--- config.mk ---
export PLATFORM = ihp-sg13g2
export DESIGN_NAME = ddr_wr_sched
export DESIGN_NICKNAME = d
export VERILOG_FILES = /design/src/rtl/ddr_pkg.sv /design/src/rtl/ddr_wr_ptr.sv /design/src/rtl/ddr_wr_sched.sv
export SDC_FILE = /design/constraint.sdc
export NUM_CORES = 1
export LEC_CHECK = 0
export ABC_AREA = 1
export BUFFER_PORTS_ARGS = -buffer_cell sg13g2_buf_2
export CAP_MARGIN = 20
export CORE_UTILIZATION = 45
export CTS_BUF_LIST = sg13g2_buf_8
export DETAILED_ROUTE_END_ITERATION = 6
export PLACE_DENSITY = 0.73
export SETUP_SLACK_MARGIN = 0.1
export SLEW_MARGIN = 30
export SYNTH_ARGS = -nofsm -noshare
export SYNTH_HDL_FRONTEND = slang
export SYNTH_SLANG_ARGS = --single-unit
--- constraint.sdc ---
create_clock -name ACLK -period 8.1 [get_ports ACLK]
set_clock_uncertainty 0.15 [all_clocks]
set_input_delay 1.62 -clock ACLK [delete_from_list [all_inputs] [get_ports ACLK]]
set_output_delay 1.62 -clock ACLK [all_outputs]
set_load 0.005 [all_outputs]
--- src/rtl/ddr_pkg.sv ---
// Shared definitions for the DDR write path: scheduler state encoding and AXI burst constants.
package ddr_pkg;

  typedef enum logic [1:0] {
    S_IDLE   = 2'd0,
    S_START  = 2'd1,
    S_BURST  = 2'd2,
    S_UPDATE = 2'd3
  } sched_state_t;

  localparam logic [2:0] AXI_AWSIZE     = 3'b011;
  localparam logic [1:0] AXI_BURST_INCR = 2'b01;

  function automatic int bpb(input int data_width);
    return data_width / 8;
  endfunction

endpackage

--- src/rtl/ddr_wr_ptr.sv ---
// Per-channel circular write pointer: reloads base while disabled, advances one burst and wraps.
module ddr_wr_ptr #(
  parameter int ADDR_WIDTH = 29,
  parameter int STEP       = 128
) (
  input  logic                  ACLK,
  input  logic                  ARESETN,
  input  logic                  en,
  input  logic [ADDR_WIDTH-1:0] base,
  input  logic [ADDR_WIDTH-1:0] size,
  input  logic                  adv,
  output logic [ADDR_WIDTH-1:0] ptr,
  output logic                  wrap
);

  logic [ADDR_WIDTH:0] nxt;
  logic [ADDR_WIDTH:0] lim;

  // One extra bit so a window ending at the top of the address space still compares correctly.
  assign nxt  = {1'b0, ptr} + (ADDR_WIDTH+1)'(STEP);
  assign lim  = {1'b0, base} + {1'b0, size};
  assign wrap = en && adv && (nxt >= lim);

  always_ff @(posedge ACLK or negedge ARESETN) begin
    if (!ARESETN) begin
      ptr <= '0;
    end else if (!en) begin
      ptr <= base;
    end else if (adv) begin
      ptr <= wrap ? base : nxt[ADDR_WIDTH-1:0];
    end
  end

endmodule

--- src/rtl/ddr_wr_sched.sv ---
// Two-channel round-robin burst scheduler feeding the AXI write master.
// state    | meaning
// S_IDLE   | wait for master ready and an eligible channel; latch grant and start address
// S_START  | one-cycle wr_start to the master
// S_BURST  | steer data and pops to the granted channel until wr_done
// S_UPDATE | advance/wrap the granted pointer, record last grant
module ddr_wr_sched
  import ddr_pkg::*;
#(
  parameter int DATA_WIDTH      = 64,
  parameter int ADDR_WIDTH      = 29,
  parameter int BURST_LEN_WIDTH = 8,
  parameter int BURST_LEN       = 16,
  parameter int LVL_WIDTH       = 10
) (
  input  logic                       ACLK,
  input  logic                       ARESETN,
  input  logic                       ch0_en,
  input  logic [ADDR_WIDTH-1:0]      ch0_base,
  input  logic [ADDR_WIDTH-1:0]      ch0_size,
  input  logic [LVL_WIDTH-1:0]       ch0_level,
  input  logic [DATA_WIDTH-1:0]      ch0_data,
  output logic                       ch0_rd_en,
  output logic                       ch0_wrap,
  input  logic                       ch1_en,
  input  logic [ADDR_WIDTH-1:0]      ch1_base,
  input  logic [ADDR_WIDTH-1:0]      ch1_size,
  input  logic [LVL_WIDTH-1:0]       ch1_level,
  input  logic [DATA_WIDTH-1:0]      ch1_data,
  output logic                       ch1_rd_en,
  output logic                       ch1_wrap,
  output logic                       wr_start,
  output logic [BURST_LEN_WIDTH-1:0] wr_burst_len,
  output logic [ADDR_WIDTH-1:0]      wr_start_addr,
  input  logic                       wr_ready,
  output logic [DATA_WIDTH-1:0]      wr_fifo_rd_data,
  input  logic                       wr_fifo_rd_valid,
  input  logic                       wr_done,
  output logic                       busy
);

  localparam int STEP = BURST_LEN * bpb(DATA_WIDTH);

  sched_state_t          state, state_nxt;
  logic                  grant, grant_nxt;
  logic                  last;
  logic [1:0]            elig;
  logic [ADDR_WIDTH-1:0] ptr0, ptr1;
  logic                  adv0, adv1;
  logic                  in_burst;

  assign elig[0] = ch0_en && (ch0_level >= LVL_WIDTH'(BURST_LEN));
  assign elig[1] = ch1_en && (ch1_level >= LVL_WIDTH'(BURST_LEN));

  always_comb begin
    state_nxt = state;
    grant_nxt = grant;
    case (state)
      S_IDLE: begin
        if (wr_ready && (elig != 2'b00)) begin
          grant_nxt = (elig == 2'b11) ? ~last : elig[1];
          state_nxt = S_START;
        end
      end
      S_START:  state_nxt = S_BURST;
      S_BURST:  if (wr_done) state_nxt = S_UPDATE;
      S_UPDATE: state_nxt = S_IDLE;
      default:  state_nxt = S_IDLE;
    endcase
  end

  always_ff @(posedge ACLK or negedge ARESETN) begin
    if (!ARESETN) begin
      state         <= S_IDLE;
      grant         <= 1'b0;
      last          <= 1'b1;
      wr_start_addr <= '0;
    end else begin
      state <= state_nxt;
      grant <= grant_nxt;
      if (state == S_IDLE && state_nxt == S_START)
        wr_start_addr <= grant_nxt ? ptr1 : ptr0;
      if (state == S_UPDATE)
        last <= grant;
    end
  end

  assign busy         = (state != S_IDLE);
  assign wr_start     = (state == S_START);
  assign wr_burst_len = BURST_LEN_WIDTH'(BURST_LEN);
  assign in_burst     = (state == S_BURST);

  // Pops only count inside the burst window; stray master strobes elsewhere are dropped.
  assign ch0_rd_en       = wr_fifo_rd_valid && in_burst && !grant;
  assign ch1_rd_en       = wr_fifo_rd_valid && in_burst &&  grant;
  assign wr_fifo_rd_data = grant ? ch1_data : ch0_data;

  assign adv0 = (state == S_UPDATE) && !grant;
  assign adv1 = (state == S_UPDATE) &&  grant;

  ddr_wr_ptr #(.ADDR_WIDTH(ADDR_WIDTH), .STEP(STEP)) u_ptr0 (
    .ACLK(ACLK), .ARESETN(ARESETN), .en(ch0_en), .base(ch0_base), .size(ch0_size),
    .adv(adv0), .ptr(ptr0), .wrap(ch0_wrap)
  );

  ddr_wr_ptr #(.ADDR_WIDTH(ADDR_WIDTH), .STEP(STEP)) u_ptr1 (
    .ACLK(ACLK), .ARESETN(ARESETN), .en(ch1_en), .base(ch1_base), .size(ch1_size),
    .adv(adv1), .ptr(ptr1), .wrap(ch1_wrap)
  );

endmodule

After elaboration in Yosys (flattened, before gate mapping)
Index checks and enable logic that the tools add are counted.
{"block": "totals", "ram_bits": 0, "out_inout_bits": 107, "rom_bits": 0, "wordCells": 53, "input_bits": 271, "latch_bits": 0, "n_memories": 0, "regBits": 91}
{"block": "classes", "add_sub_neg": 4, "magnitude_cmp": 4, "multipliers": 0, "n_shift": 0, "bitwise_logic": 1, "eq_ne": 7, "div": 0, "mux": 14, "n_reduce_logical": 17}
{"op": "29-bit 2-to-1 mux", "count": 7}
{"op": "64-bit 2-to-1 mux", "count": 1}
{"op": "29-bit by 29-bit adder with 30-bit output", "count": 2}
{"op": "29-bit by 8-bit adder with 30-bit output, second input constant", "count": 2}
{"op": "30-bit >= comparator", "count": 2}
{"op": "10-bit by 5-bit >= comparator with 1-bit output, second input constant", "count": 2}
{"op": "1-bit logical AND", "count": 13}
{"op": "2-bit one-hot mux with 4 select lines", "count": 1}
{"op": "2-bit == test, second input constant", "count": 3}
{"op": "2-bit by 1-bit == test with 1-bit output, second input constant", "count": 2}
{"op": "2-bit 2-to-1 mux", "count": 2}
{"op": "2-bit by 1-bit != test with 1-bit output, second input constant", "count": 2}
{"op": "2-bit nonzero test", "count": 2}
{"op": "1-bit 2-to-1 mux", "count": 3}
{"op": "2-bit logical NOT", "count": 1}
{"op": "1-bit logical NOT", "count": 1}
{"op": "1-bit NOT", "count": 1}

Longest topological paths before layout
Gate-level depths: netlist (run 1).
{"block": "logic_depth", "word_depth": 8, "ltp_mapped": 46}

By module
Synthesis (run 1) repeated with hierarchy kept, for this count alone.
{"block": "hier_totals", "hier_cells": 1664, "area_unflattened_um2": 18336.3}
{"module": "ddr_wr_ptr", "instances": 2, "area_per_inst_um2": 6675.1, "seq_area_each_um2": 1420.7, "cells_per_inst": 649}
{"module": "ddr_wr_sched", "instances": 1, "area_per_inst_um2": 4986.0, "seq_area_each_um2": 1616.6, "cells_per_inst": 366}

Least setup slack after synthesis (run 1)
Ideal clock, no wire load.
{"block": "synth_path", "path_type": "input-to-output", "from": "input ch0_size[0]", "to": "output ch0_wrap", "arrival_ps": 4097, "path_slack_ps": 2233, "path_stages": 37, "cell_sequence": "nand2_2 o21ai_1 nand2_2 nand3_1 nand3_1 nand3_1 nand3_1 nand2_2 nand2b_2 nand2b_2 nand3b_1 nand2b_1 nand2_2 o21ai_1 nand2_2 nand2b_2 nand2b_1 nand2b_2 nand3_1 nand2b_2 nand3_1 nand2b_1 nand3_1 nand2_2 nand3_1 nand2_1 nand3_1 nand2_2 nor2_1 a21oi_1 nand2_1 nand2_2 nand2_2 nand2_2 nand2_2 buf_8 inv_1"}
{"block": "synth_via", "elab_chain_cells": 3}
{"element": "start: declaration", "line_no": "ddr_wr_sched.sv:20", "source": "input logic [ADDR_WIDTH-1:0] ch0_size,"}
{"element": "29-bit by 29-bit adder with 30-bit output", "line_no": "ddr_wr_ptr.sv:21", "source": "assign lim = {1'b0, base} + {1'b0, size};"}
{"element": "30-bit >= comparator", "line_no": "ddr_wr_ptr.sv:22", "source": "assign wrap = en && adv && (nxt >= lim);"}
{"element": "1-bit logical AND", "line_no": "ddr_wr_ptr.sv:22"}
{"element": "end: declaration", "line_no": "ddr_wr_sched.sv:24", "source": "output logic ch0_wrap,"}
Every way passes these cells.

Worst setup path after layout (run 1)
{"block": "layout_path", "from": "input ch1_base[0]", "to": "output ch1_wrap"}
{"block": "layout_via", "elab_chain_cells": 3}
{"element": "start: declaration", "line_no": "ddr_wr_sched.sv:26", "source": "input logic [ADDR_WIDTH-1:0] ch1_base,"}
{"element": "29-bit by 29-bit adder with 30-bit output", "line_no": "ddr_wr_ptr.sv:21"}
{"element": "30-bit >= comparator", "line_no": "ddr_wr_ptr.sv:22"}
{"element": "1-bit logical AND", "line_no": "ddr_wr_ptr.sv:22"}
{"element": "end: declaration", "line_no": "ddr_wr_sched.sv:31", "source": "output logic ch1_wrap,"}
Every way passes these cells.

==> impl_metrics.env, run 1 <==
export IMPL_antenna_left=0
export IMPL_syn_to_final_growth_pct=19.5
export IMPL_drv_fanout=1
export IMPL_tns_ps=0
export IMPL_wl_metal2_mm=21.8
export IMPL_worstHoldPathType="reg -> reg"
export IMPL_dieArea_um2=53800
export IMPL_tap_cell_count=0
export IMPL_fin_crit_ps=6330
export IMPL_top_layer="Metal4"
export IMPL_start_kind="input pin"
export IMPL_drv_slew=0
export IMPL_status="finished, violations left"
export IMPL_wl_metal4_mm=1.05
export IMPL_dp_hpwl_mm=37.9
export IMPL_drc=0
export IMPL_place_gp_congestion=0.703
export IMPL_ctsHoldBuffers=0
export IMPL_drive_gt1_frac=0.294
export IMPL_clk_latency_ps=230
export IMPL_crit_required_ps=6330
export IMPL_violations="max-fanout violations"
export IMPL_synthCells=1493
export IMPL_fin_hold_ws_ps=147
export IMPL_dieWidth_um=232
export IMPL_grt_pass1_vias=9809
export IMPL_ios=378
export IMPL_ff2ff_setup_slack_ps=3780
export IMPL_p_sw_uw=613
export IMPL_slowest_stage="o21ai_1"
export IMPL_power_share_sequential=0.442
export IMPL_wirelength_mm=42.2
export IMPL_clkTransAtPathRegs_ps=30
export IMPL_fp_coreArea_um2=37800
export IMPL_setup_slack_ps=1770
export IMPL_cp_num_cells=40
export IMPL_worstReg2RegStart="u_ptr1.ptr[8]"
export IMPL_syn_cell_area_um2=17500
export IMPL_synth_area_per_cell_um2=11.7
export IMPL_dp_slack_ps=1790
export IMPL_rsz0062_at_grt="false"
export IMPL_grt_max_degree=17
export IMPL_crit_buf_inv=3
export IMPL_ys_warn_count=1
export IMPL_slowest_delay_ps=150
export IMPL_worst_pin_slew_ps=311
export IMPL_powerDensity_nw_per_um2=94.0
export IMPL_setup_viol=0
export IMPL_cts_buffers=17
export IMPL_dieHeight_um=232
export IMPL_vias=10100
export IMPL_drt_vias_per_instance=5.33
export IMPL_slew_headroom=0.876
export IMPL_drtIter0Drc=517
export IMPL_worstSetupEndpointType="output port"
export IMPL_num_antenna_cells=0
export IMPL_fin_cells=1897
export IMPL_grt_overflow_total=0
export IMPL_dr_pass1_iters=5
export IMPL_cts_tree="done"
export IMPL_crit_family="simple AND/OR/NAND/NOR gates"
export IMPL_p_comb_frac=0.423
export IMPL_max_cap_violations=0
export IMPL_leakage_nw=1150
export IMPL_rows=51
export IMPL_synth_top_flop_cell="dfrbpq_1"
export IMPL_vdd_drop_max_mv=2.10
export IMPL_path_class="in -> out"
export IMPL_timing_fmax_mhz=158
export IMPL_grt_usage=0.0998
export IMPL_r2r_end="u_ptr1.ptr[0]"
export IMPL_ys_seq_elements=91
export IMPL_layout_commonest_cell="buf_2"
export IMPL_worstPathArrival_ps=4560
export IMPL_initial_utilization=0.461
export IMPL_p_total_mw=1.96
export IMPL_metal3_length_mm=19.3
export IMPL_cp_max_fo=6
export IMPL_ctsHtreeMaxLevel=4
export IMPL_place_inst=1875
export IMPL_numPortBuffers=361
export IMPL_fin_crit_sh=0.781
export IMPL_clockBufferDepth=2
export IMPL_p_int_mw=1.35
export IMPL_ys_seq_area_frac=0.255
export IMPL_cts_repair_resized=0
export IMPL_antenna_found_initial=0
export IMPL_p_clk_frac=0.135
export IMPL_finalHoldViolations=0
export IMPL_nNetsFinal=2165
export IMPL_grt_pass1_wl_mm=63.7
export IMPL_cts_root_buf="buf_8"
export IMPL_cts_setup_buffers=0
export IMPL_ff2ff_path_depth=33
export IMPL_layout_common_cells="buf_2 (361), nand2_1 (281), inv_1 (250)"
export IMPL_endpoint="ch1_wrap"
export IMPL_clock_sinks=91
export IMPL_sw_frac_of_total=0.313
export IMPL_cp_common_cell="nand2_2"
export IMPL_crit_start="ch1_base[0]"
export IMPL_ys_types=36
export IMPL_routedWlPerCell_um=22.3
## power by group through the flow
stage | logic [mW] | clock network (mW) | registers (mW)
finish | 0.830 | 0.264 | 0.867
global route | 0.923 | 0.284 | 0.882
CTS | 0.834 | 0.267 | 0.870
detailed placement | 0.830 | 0 | 0.875
global placement | 0.813 | 0 | 0.871
floorplan | 0.558 | 0 | 0.854
## sequential cells by signal (all words and copies together), names as in the netlist
name and count:
u_ptr0.ptr 29, u_ptr1.ptr 29, wr_start_addr 29, state 2, grant 1, last 1
## Yosys cell counts, types with 4 or more instances
| cell type | number | share of area |
|---|---|---|
| a21o_1 | 8 | 0.0058 |
| buf_1 | 31 | 0.013 |
| or2_1 | 6 | 0.0031 |
| nor2_2 | 7 | 0.0044 |
| buf_4 | 5 | 0.0042 |
| buf_16 | 4 | 0.010 |
| dfrbpq_1 | 91 | 0.26 |
| a221oi_1 | 27 | 0.022 |
| nand2_2 | 147 | 0.092 |
| nor2_1 | 111 | 0.046 |
| o21ai_1 | 36 | 0.019 |
| nand2_1 | 281 | 0.12 |
| inv_1 | 245 | 0.076 |
| xnor2_1 | 45 | 0.037 |
| mux2_1 | 66 | 0.069 |
| buf_8 | 15 | 0.020 |
| xor2_1 | 22 | 0.018 |
| a22oi_1 | 9 | 0.0056 |
| nand2b_2 | 12 | 0.010 |
| a21oi_1 | 49 | 0.025 |
| nor2b_1 | 11 | 0.0057 |
| nor3_1 | 39 | 0.020 |
| nand3_1 | 142 | 0.074 |
| nand2b_1 | 57 | 0.030 |
| inv_2 | 7 | 0.0029 |
## worst min-delay path by stage
stage                      startpoint           endpoint  cells past startpoint
finish              wr_start_addr[17]  wr_start_addr[17]                      2
detailed placement   wr_start_addr[6]   wr_start_addr[6]                      2
CTS                  wr_start_addr[6]   wr_start_addr[6]                      2
global placement     wr_start_addr[5]   wr_start_addr[5]                      2
global route        wr_start_addr[17]  wr_start_addr[17]                      2
floorplan                        last               last                      2
## routing by layer
| metal | global-route usage | vias to the layer above |
|---|---|---|
| Metal1 | - | 5550 |
| Metal2 | 0.247 | 4376 |
| Metal3 | 0.161 | 184 |
| Metal4 | 0.0000811 | 0 |
| Metal5 | 0 | - |
## through the flow
step                utilization  instance area [µm²]
floorplan                     -                17500
global placement          0.540                20400
detailed placement        0.540                20400
CTS                       0.551                20900
global route              0.551                20900
finish                    0.551                20900
## final cells by class
class	instances	area, µm²
Clock buffer	17	401
Clock inverter	5	27.2
Fill cell	2312	17000
Inverter	252	1380
Multi-Input combinational cell	1090	10700
Sequential cell	91	4460
Tie cell	8	58.1
Timing Repair Buffer	434	3800
## worst register-to-register path: cells and delay by family, from the launching register on
kind	cells	stage delay [ps]
AO/OA/AOI/OAI	2	160
buffers and inverters	9	980
flip-flops	1	250
AND/OR/NAND/NOR	21	2470
XOR/XNOR	1	180
## cell families (layout without fill, tap and decap cells)
kind of cell              count (synthesis)  after routing  synth area share
other                                     2              8          0.000832
and+or+nand+nor                         826            826             0.410
DFF                                      91             91             0.255
AOI/OAI and AO/OA                       131            131            0.0797
buffers and inverters                   310            708             0.129
xor gates and xnor gates                 67             67            0.0557
muxes                                    66             66            0.0686
Power figures use the tool's default switching activity.
==> run 2: changes to the inputs <==
--- a/config.mk
+++ b/config.mk
@@ -5,13 +5,13 @@
 export SDC_FILE = /design/constraint.sdc
 export NUM_CORES = 1
 export LEC_CHECK = 0
-export ABC_AREA = 1
+export ABC_AREA = 0
 export BUFFER_PORTS_ARGS = -buffer_cell sg13g2_buf_2
 export CAP_MARGIN = 20
 export CORE_UTILIZATION = 45
 export CTS_BUF_LIST = sg13g2_buf_8
 export DETAILED_ROUTE_END_ITERATION = 6
-export PLACE_DENSITY = 0.73
+export PLACE_DENSITY = 0.7
 export SETUP_SLACK_MARGIN = 0.1
 export SLEW_MARGIN = 30
 export SYNTH_ARGS = -nofsm -noshare
==> constraint.sdc (replaced) <==
create_clock -name ACLK -period 5.97 [get_ports ACLK]
set_clock_uncertainty 0.15 [all_clocks]
set_input_delay 1.194 -clock ACLK [delete_from_list [all_inputs] [get_ports ACLK]]
set_output_delay 1.194 -clock ACLK [all_outputs]
set_load 0.005 [all_outputs]
==> impl_metrics.env, run 2 <==
export IMPL_dieArea_um2=69300
export IMPL_antenna_left=0
export IMPL_synthMuxAreaShare=0.0658
export IMPL_grt_usage=0.111
export IMPL_worst_pin_slew_ps=660
export IMPL_initial_utilization=0.453
export IMPL_dr_pass1_iters=5
export IMPL_synth_common_cells="buf_1 (222), o21ai_1 (175), nand2_1 (164)"
export IMPL_clockBufferDepth=2
export IMPL_synth_comb_area_leader="simple AND/OR/NAND/NOR gates"
export IMPL_slew_headroom=0.737
export IMPL_fin_crit_ps=5590
export IMPL_ys_top_cells_by_area="dfrbpq_1 (19%), buf_1 (6.9%), o21ai_1 (6.8%), mux2_1 (6.6%), xnor2_1 (5.8%)"
export IMPL_start_kind="input pin"
export IMPL_cts_buffers=17
export IMPL_grt_max_degree=17
export IMPL_vdd_drop_max_mv=3.18
export IMPL_yosysMostFrequentCell="buf_1"
export IMPL_layout_common_cells="buf_2 (366), o21ai_1 (175), nand2_1 (164)"
export IMPL_timing_fmax_mhz=179
export IMPL_syn_cell_area_um2=23400
export IMPL_drtIter0Drc=966
export IMPL_worstPathArrival_ps=4250
export IMPL_clock_sinks=91
export IMPL_r2r_end="u_ptr0.ptr[0]"
export IMPL_grt_pass1_vias=13900
export IMPL_synthCells=2005
export IMPL_ys_warn_count=1
export IMPL_synth_compound_area_share=0.209
export IMPL_synth_largest_area_cell="dfrbpq_1"
export IMPL_cts_root_buf="buf_8"
export IMPL_grt_overflow_total=0
export IMPL_drt_vias_per_instance=6.55
export IMPL_dp_hpwl_mm=51.7
export IMPL_place_gp_congestion=0.531
export IMPL_finalHoldViolations=0
export IMPL_dieWidth_um=263
export IMPL_ys_seq_area_frac=0.190
export IMPL_fp_coreArea_um2=51700
export IMPL_ys_seq_elements=91
export IMPL_tns_ps=0
export IMPL_crit_start="ch1_base[10]"
export IMPL_worstHoldPathType="reg -> reg"
export IMPL_clk_latency_ps=230
export IMPL_endpoint="ch1_wrap"
export IMPL_ios=378
export IMPL_fillers=3240
export IMPL_wl_metal2_mm=32.9
export IMPL_powerDensity_nw_per_um2=121
export IMPL_max_cap_violations=0
export IMPL_setup_slack_ps=375
export IMPL_fin_cells=2220
export IMPL_nNetsFinal=2488
export IMPL_drc=0
export IMPL_leakage_nw=1740
export IMPL_dieHeight_um=263
export IMPL_path_class="in -> out"
export IMPL_cp_max_fo=7
export IMPL_worstSetupEndpointType="output port"
export IMPL_yosys_area_share_simple=0.322
export IMPL_num_antenna_cells=0
export IMPL_grt_pass1_wl_mm=92.9
export IMPL_synth_area_per_cell_um2=11.7
export IMPL_wl_metal4_mm=2.03
export IMPL_syn_to_final_growth_pct=8.88
export IMPL_wirelength_mm=60.7
export IMPL_fin_crit_sh=0.937
export IMPL_ys_types=37
export IMPL_setup_viol=0
export IMPL_layout_commonest_cell="buf_2"
export IMPL_multi_input_area_um2=15900
export IMPL_cts_tree="done"
export IMPL_drive_gt1_frac=0.182
export IMPL_routedWlPerCell_um=27.4
export IMPL_rsz0062_at_grt="false"
export IMPL_ff_latch_area_um2=4460
export IMPL_synth_top_flop_cell="dfrbpq_1"
export IMPL_reg_top3="u_ptr0.ptr (29), u_ptr1.ptr (29), wr_start_addr (29)"
export IMPL_antenna_found_initial=0
export IMPL_crit_required_ps=4630
export IMPL_violations="max-fanout violations"
export IMPL_ff2ff_setup_slack_ps=1630
export IMPL_yosys_area_share_xor_xnor=0.0811
export IMPL_tap_cell_count=0
export IMPL_ff2ff_path_depth=20
export IMPL_drv_slew=0
export IMPL_rows=60
export IMPL_ctsHtreeMaxLevel=4
export IMPL_worstReg2RegStart="u_ptr0.ptr[7]"
export IMPL_clkTransAtPathRegs_ps=30
export IMPL_numPortBuffers=361
export IMPL_drv_fanout=1
export IMPL_dp_slack_ps=365
export IMPL_status="finished, violations left"
export IMPL_synth_top_cell_area_share=0.190
export IMPL_place_inst=2195
export IMPL_metal3_length_mm=25.8
export IMPL_vias=14500
## run 2: timing repair
action | in CTS | in global routing
endpoints found under the hold margin | 0 | 0
setup endpoints to repair | 0 | 2
setup buffers | 0 | 3
hold buffers | 0 | 0
gates resized for setup | 0 | 1
## run 2: cells by family (layout without fill, tap and decap cells)
group                     Yosys count  count (layout)
muxes                              85              85
xor gates and xnor gates          131             131
other                               2               8
DFF                                91              91
AOI/OAI and AO/OA                 474             474
and+or+nand+nor                   831             831
buffers and inverters             391             600
## run 2: how the worst min path moves through the flow
stage / startpoint / to / slack, ps / cells after the start
floorplan: u_ptr0.ptr[2] / wr_start_addr[2] / 130 / 2
finish: wr_start_addr[0] / wr_start_addr[0] / 160 / 2
detailed placement: wr_start_addr[26] / wr_start_addr[26] / 150 / 2
global route: last / last / 180 / 1
global placement: u_ptr0.ptr[2] / wr_start_addr[2] / 140 / 2
CTS: wr_start_addr[0] / wr_start_addr[0] / 160 / 2
## run 2: worst max-delay path: stages
cell      delay, ps
buf_2           100
xnor2_1         150
nor3_1          170
nand2_1         140
nor4_1          350
buf_1           200
a21oi_1         160
o21ai_1         190
nor4_1          100
or4_1           300
a221oi_1        290
nand4_1         170
a22oi_1         170
or4_1           160
nand3_1         170
nand2_1         100
nor3_1           70
buf_2            90
## run 2: through the flow
step | utilization | cell area (µm²) | total power, mW | hold slack (ps)
floorplan | - | 23500 | 2.26 | 125
global placement | 0.485 | 25100 | 2.66 | 143
detailed placement | 0.485 | 25100 | 2.70 | 150
CTS | 0.493 | 25500 | 3.08 | 163
global route | 0.494 | 25500 | 3.29 | 182
finish | 0.494 | 25500 | 3.09 | 160
## run 2: where the power goes
group / switching [mW] / total, mW / internal (mW)
Clock: 0.160 / 0.371 / 0.210
Sequential: 0.140 / 1.23 / 1.09
Combinational: 0.812 / 1.49 / 0.676
Total: 1.11 / 3.09 / 1.97
## run 2: area by class of cell
cell class,instances,area share
clock inverters,5,0.00107
clock buffers,17,0.0157
flip-flops and latches,91,0.175
repair buffers,482,0.163
multi-input cells,1521,0.623
inverters,96,0.0205
tie cells,8,0.00227
## run 2: per-layer routing
metal,up-vias,global-route usage,share of wire
Metal5,-,0,0.000049
Metal4,2,0,0.033
Metal3,397,0.169,0.42
Metal2,6734,0.287,0.54
Metal1,7403,-,-
==> run 3: changes to the inputs <==
--- a/config.mk
+++ b/config.mk
@@ -9,7 +9,6 @@
 export BUFFER_PORTS_ARGS = -buffer_cell sg13g2_buf_2
 export CAP_MARGIN = 20
 export CORE_UTILIZATION = 45
-export CTS_BUF_LIST = sg13g2_buf_8
 export DETAILED_ROUTE_END_ITERATION = 6
 export PLACE_DENSITY = 0.7
 export SETUP_SLACK_MARGIN = 0.1
==> impl_metrics.env, run 3 (synthesized netlist as in run 2, its figures left out) <==
export IMPL_status="finished, violations left"
export IMPL_violations="max-fanout violations"
export IMPL_layout_commonest_cell="buf_2"
export IMPL_cts_root_buf="buf_8"
export IMPL_grt_usage=0.111
export IMPL_fin_crit_sh=0.935
export IMPL_reg_top3="u_ptr0.ptr (29), u_ptr1.ptr (29), wr_start_addr (29)"
export IMPL_antenna_found_initial=0
export IMPL_fin_crit_ps=5580
export IMPL_dr_pass1_iters=5
export IMPL_drv_slew=0
export IMPL_grt_max_degree=17
export IMPL_routedWlPerCell_um=27.4
export IMPL_clock_sinks=91
export IMPL_min_path_cells=2
export IMPL_dp_slack_ps=365
export IMPL_initial_utilization=0.453
export IMPL_vdd_drop_max_mv=1.91
export IMPL_metal3_length_mm=25.7
export IMPL_setup_viol=0
export IMPL_clkTransAtPathRegs_ps=30
export IMPL_finish_utilization=0.500
export IMPL_timing_fmax_mhz=179
export IMPL_dp_hpwl_mm=51.7
export IMPL_setup_slack_ps=390
export IMPL_clk_latency_ps=300
export IMPL_ios=378
export IMPL_final_cell_area_um2=25900
export IMPL_fp_coreArea_um2=51700
export IMPL_wl_metal4_mm=2.13
export IMPL_drv_fanout=1
export IMPL_dieHeight_um=263
export IMPL_finalHoldViolations=0
export IMPL_cp_max_fo=7
export IMPL_antenna_left=0
export IMPL_worstSetupEndpointType="output port"
export IMPL_vias=14600
export IMPL_crit_required_ps=4630
export IMPL_rsz0062_at_grt="false"
export IMPL_ctsHoldBuffers=0
export IMPL_nNetsFinal=2488
export IMPL_rows=60
export IMPL_num_antenna_cells=0
export IMPL_drt_vias_per_instance=6.57
export IMPL_path_class="in -> out"
export IMPL_grt_overflow_total=0
export IMPL_clockBufferDepth=2
export IMPL_numPortBuffers=361
export IMPL_layout_common_cells="buf_2 (366), o21ai_1 (175), nand2_1 (164)"
export IMPL_worstHoldPathType="reg -> reg"
export IMPL_slew_headroom=0.734
export IMPL_place_gp_congestion=0.531
export IMPL_grt_pass1_wl_mm=93.0
export IMPL_multi_input_area_um2=15900
export IMPL_tns_ps=0
export IMPL_ctsHtreeMaxLevel=4
export IMPL_wirelength_mm=60.9
export IMPL_fillers=3207
export IMPL_cts_tree="done"
export IMPL_drtIter0Drc=941
export IMPL_tap_cell_count=0
export IMPL_powerDensity_nw_per_um2=128
export IMPL_ff2ff_path_depth=20
export IMPL_max_cap_violations=0
export IMPL_dieArea_um2=69300
export IMPL_leakage_nw=1730
export IMPL_worst_pin_slew_ps=668
export IMPL_ff_latch_area_um2=4460
export IMPL_placedInstanceArea_um2=25100
export IMPL_syn_to_final_growth_pct=10.4
export IMPL_grt_pass1_vias=13900
export IMPL_drc=0
export IMPL_start_kind="input pin"
export IMPL_dieWidth_um=263
export IMPL_wl_metal2_mm=33.0
export IMPL_cts_buffers=17
export IMPL_drive_gt1_frac=0.182
export IMPL_worstPathArrival_ps=4240
## run 3: path summary, 6_finish.rpt
check,from,to,slack (ps)
worst min register to register,wr_start_addr[0],wr_start_addr[0],160
worst min-delay path,wr_start_addr[0],wr_start_addr[0],160
max in group asynchronous,ARESETN,u_ptr1.ptr[22],3650
worst max-delay path,ch1_base[10],ch1_wrap,390
min in group asynchronous,ARESETN,u_ptr0.ptr[15],980
worst max register to register,u_ptr0.ptr[7],u_ptr0.ptr[0],1630
## run 3: worst max-delay path, cell delays in order
cell	delay, ps
buf_2	100
xnor2_1	150
nor3_1	170
nand2_1	140
nor4_1	350
buf_1	200
a21oi_1	160
o21ai_1	190
nor4_1	100
or4_1	300
a221oi_1	290
nand4_1	170
a22oi_1	160
or4_1	150
nand3_1	170
nand2_1	100
nor3_1	70
buf_2	90
## run 3: layout make-up
cell class	instances	area share
clock buffer	17	0.0290
clock inverter	5	0.00105
inverter	96	0.0202
multi-input combinational	1521	0.614
sequential	91	0.172
tie	8	0.00224
timing repair buffer	482	0.161
## run 3: metal layers
layer	GRT usage	vias up	share of wire
Metal1	-	7403	-
Metal2	0.289	6738	0.54
Metal3	0.168	426	0.42
Metal4	0	8	0.035
Metal5	0	-	0.00061
## run 3: where the power goes
group	switching, mW	internal (mW)
Sequential	0.140	1.09
Combinational	0.813	0.676
Clock	0.193	0.403
## run 3: what timing repair did
action | 4_1_cts | 5_1_grt
endpoints found under the setup margin | 0 | 2
gates resized for setup | 0 | 1
hold endpoints to repair | 0 | 0
setup buffers | 0 | 3
## run 3: per-stage QoR
stage,std cells,power (mW),hold slack [ps]
6_report,2220,3.31,159
5_1_grt,2220,3.52,181
4_1_cts,2217,3.31,162
2_1_floorplan,2011,2.26,125
3_5_place_dp,2195,2.70,150
3_3_place_gp,2195,2.66,143
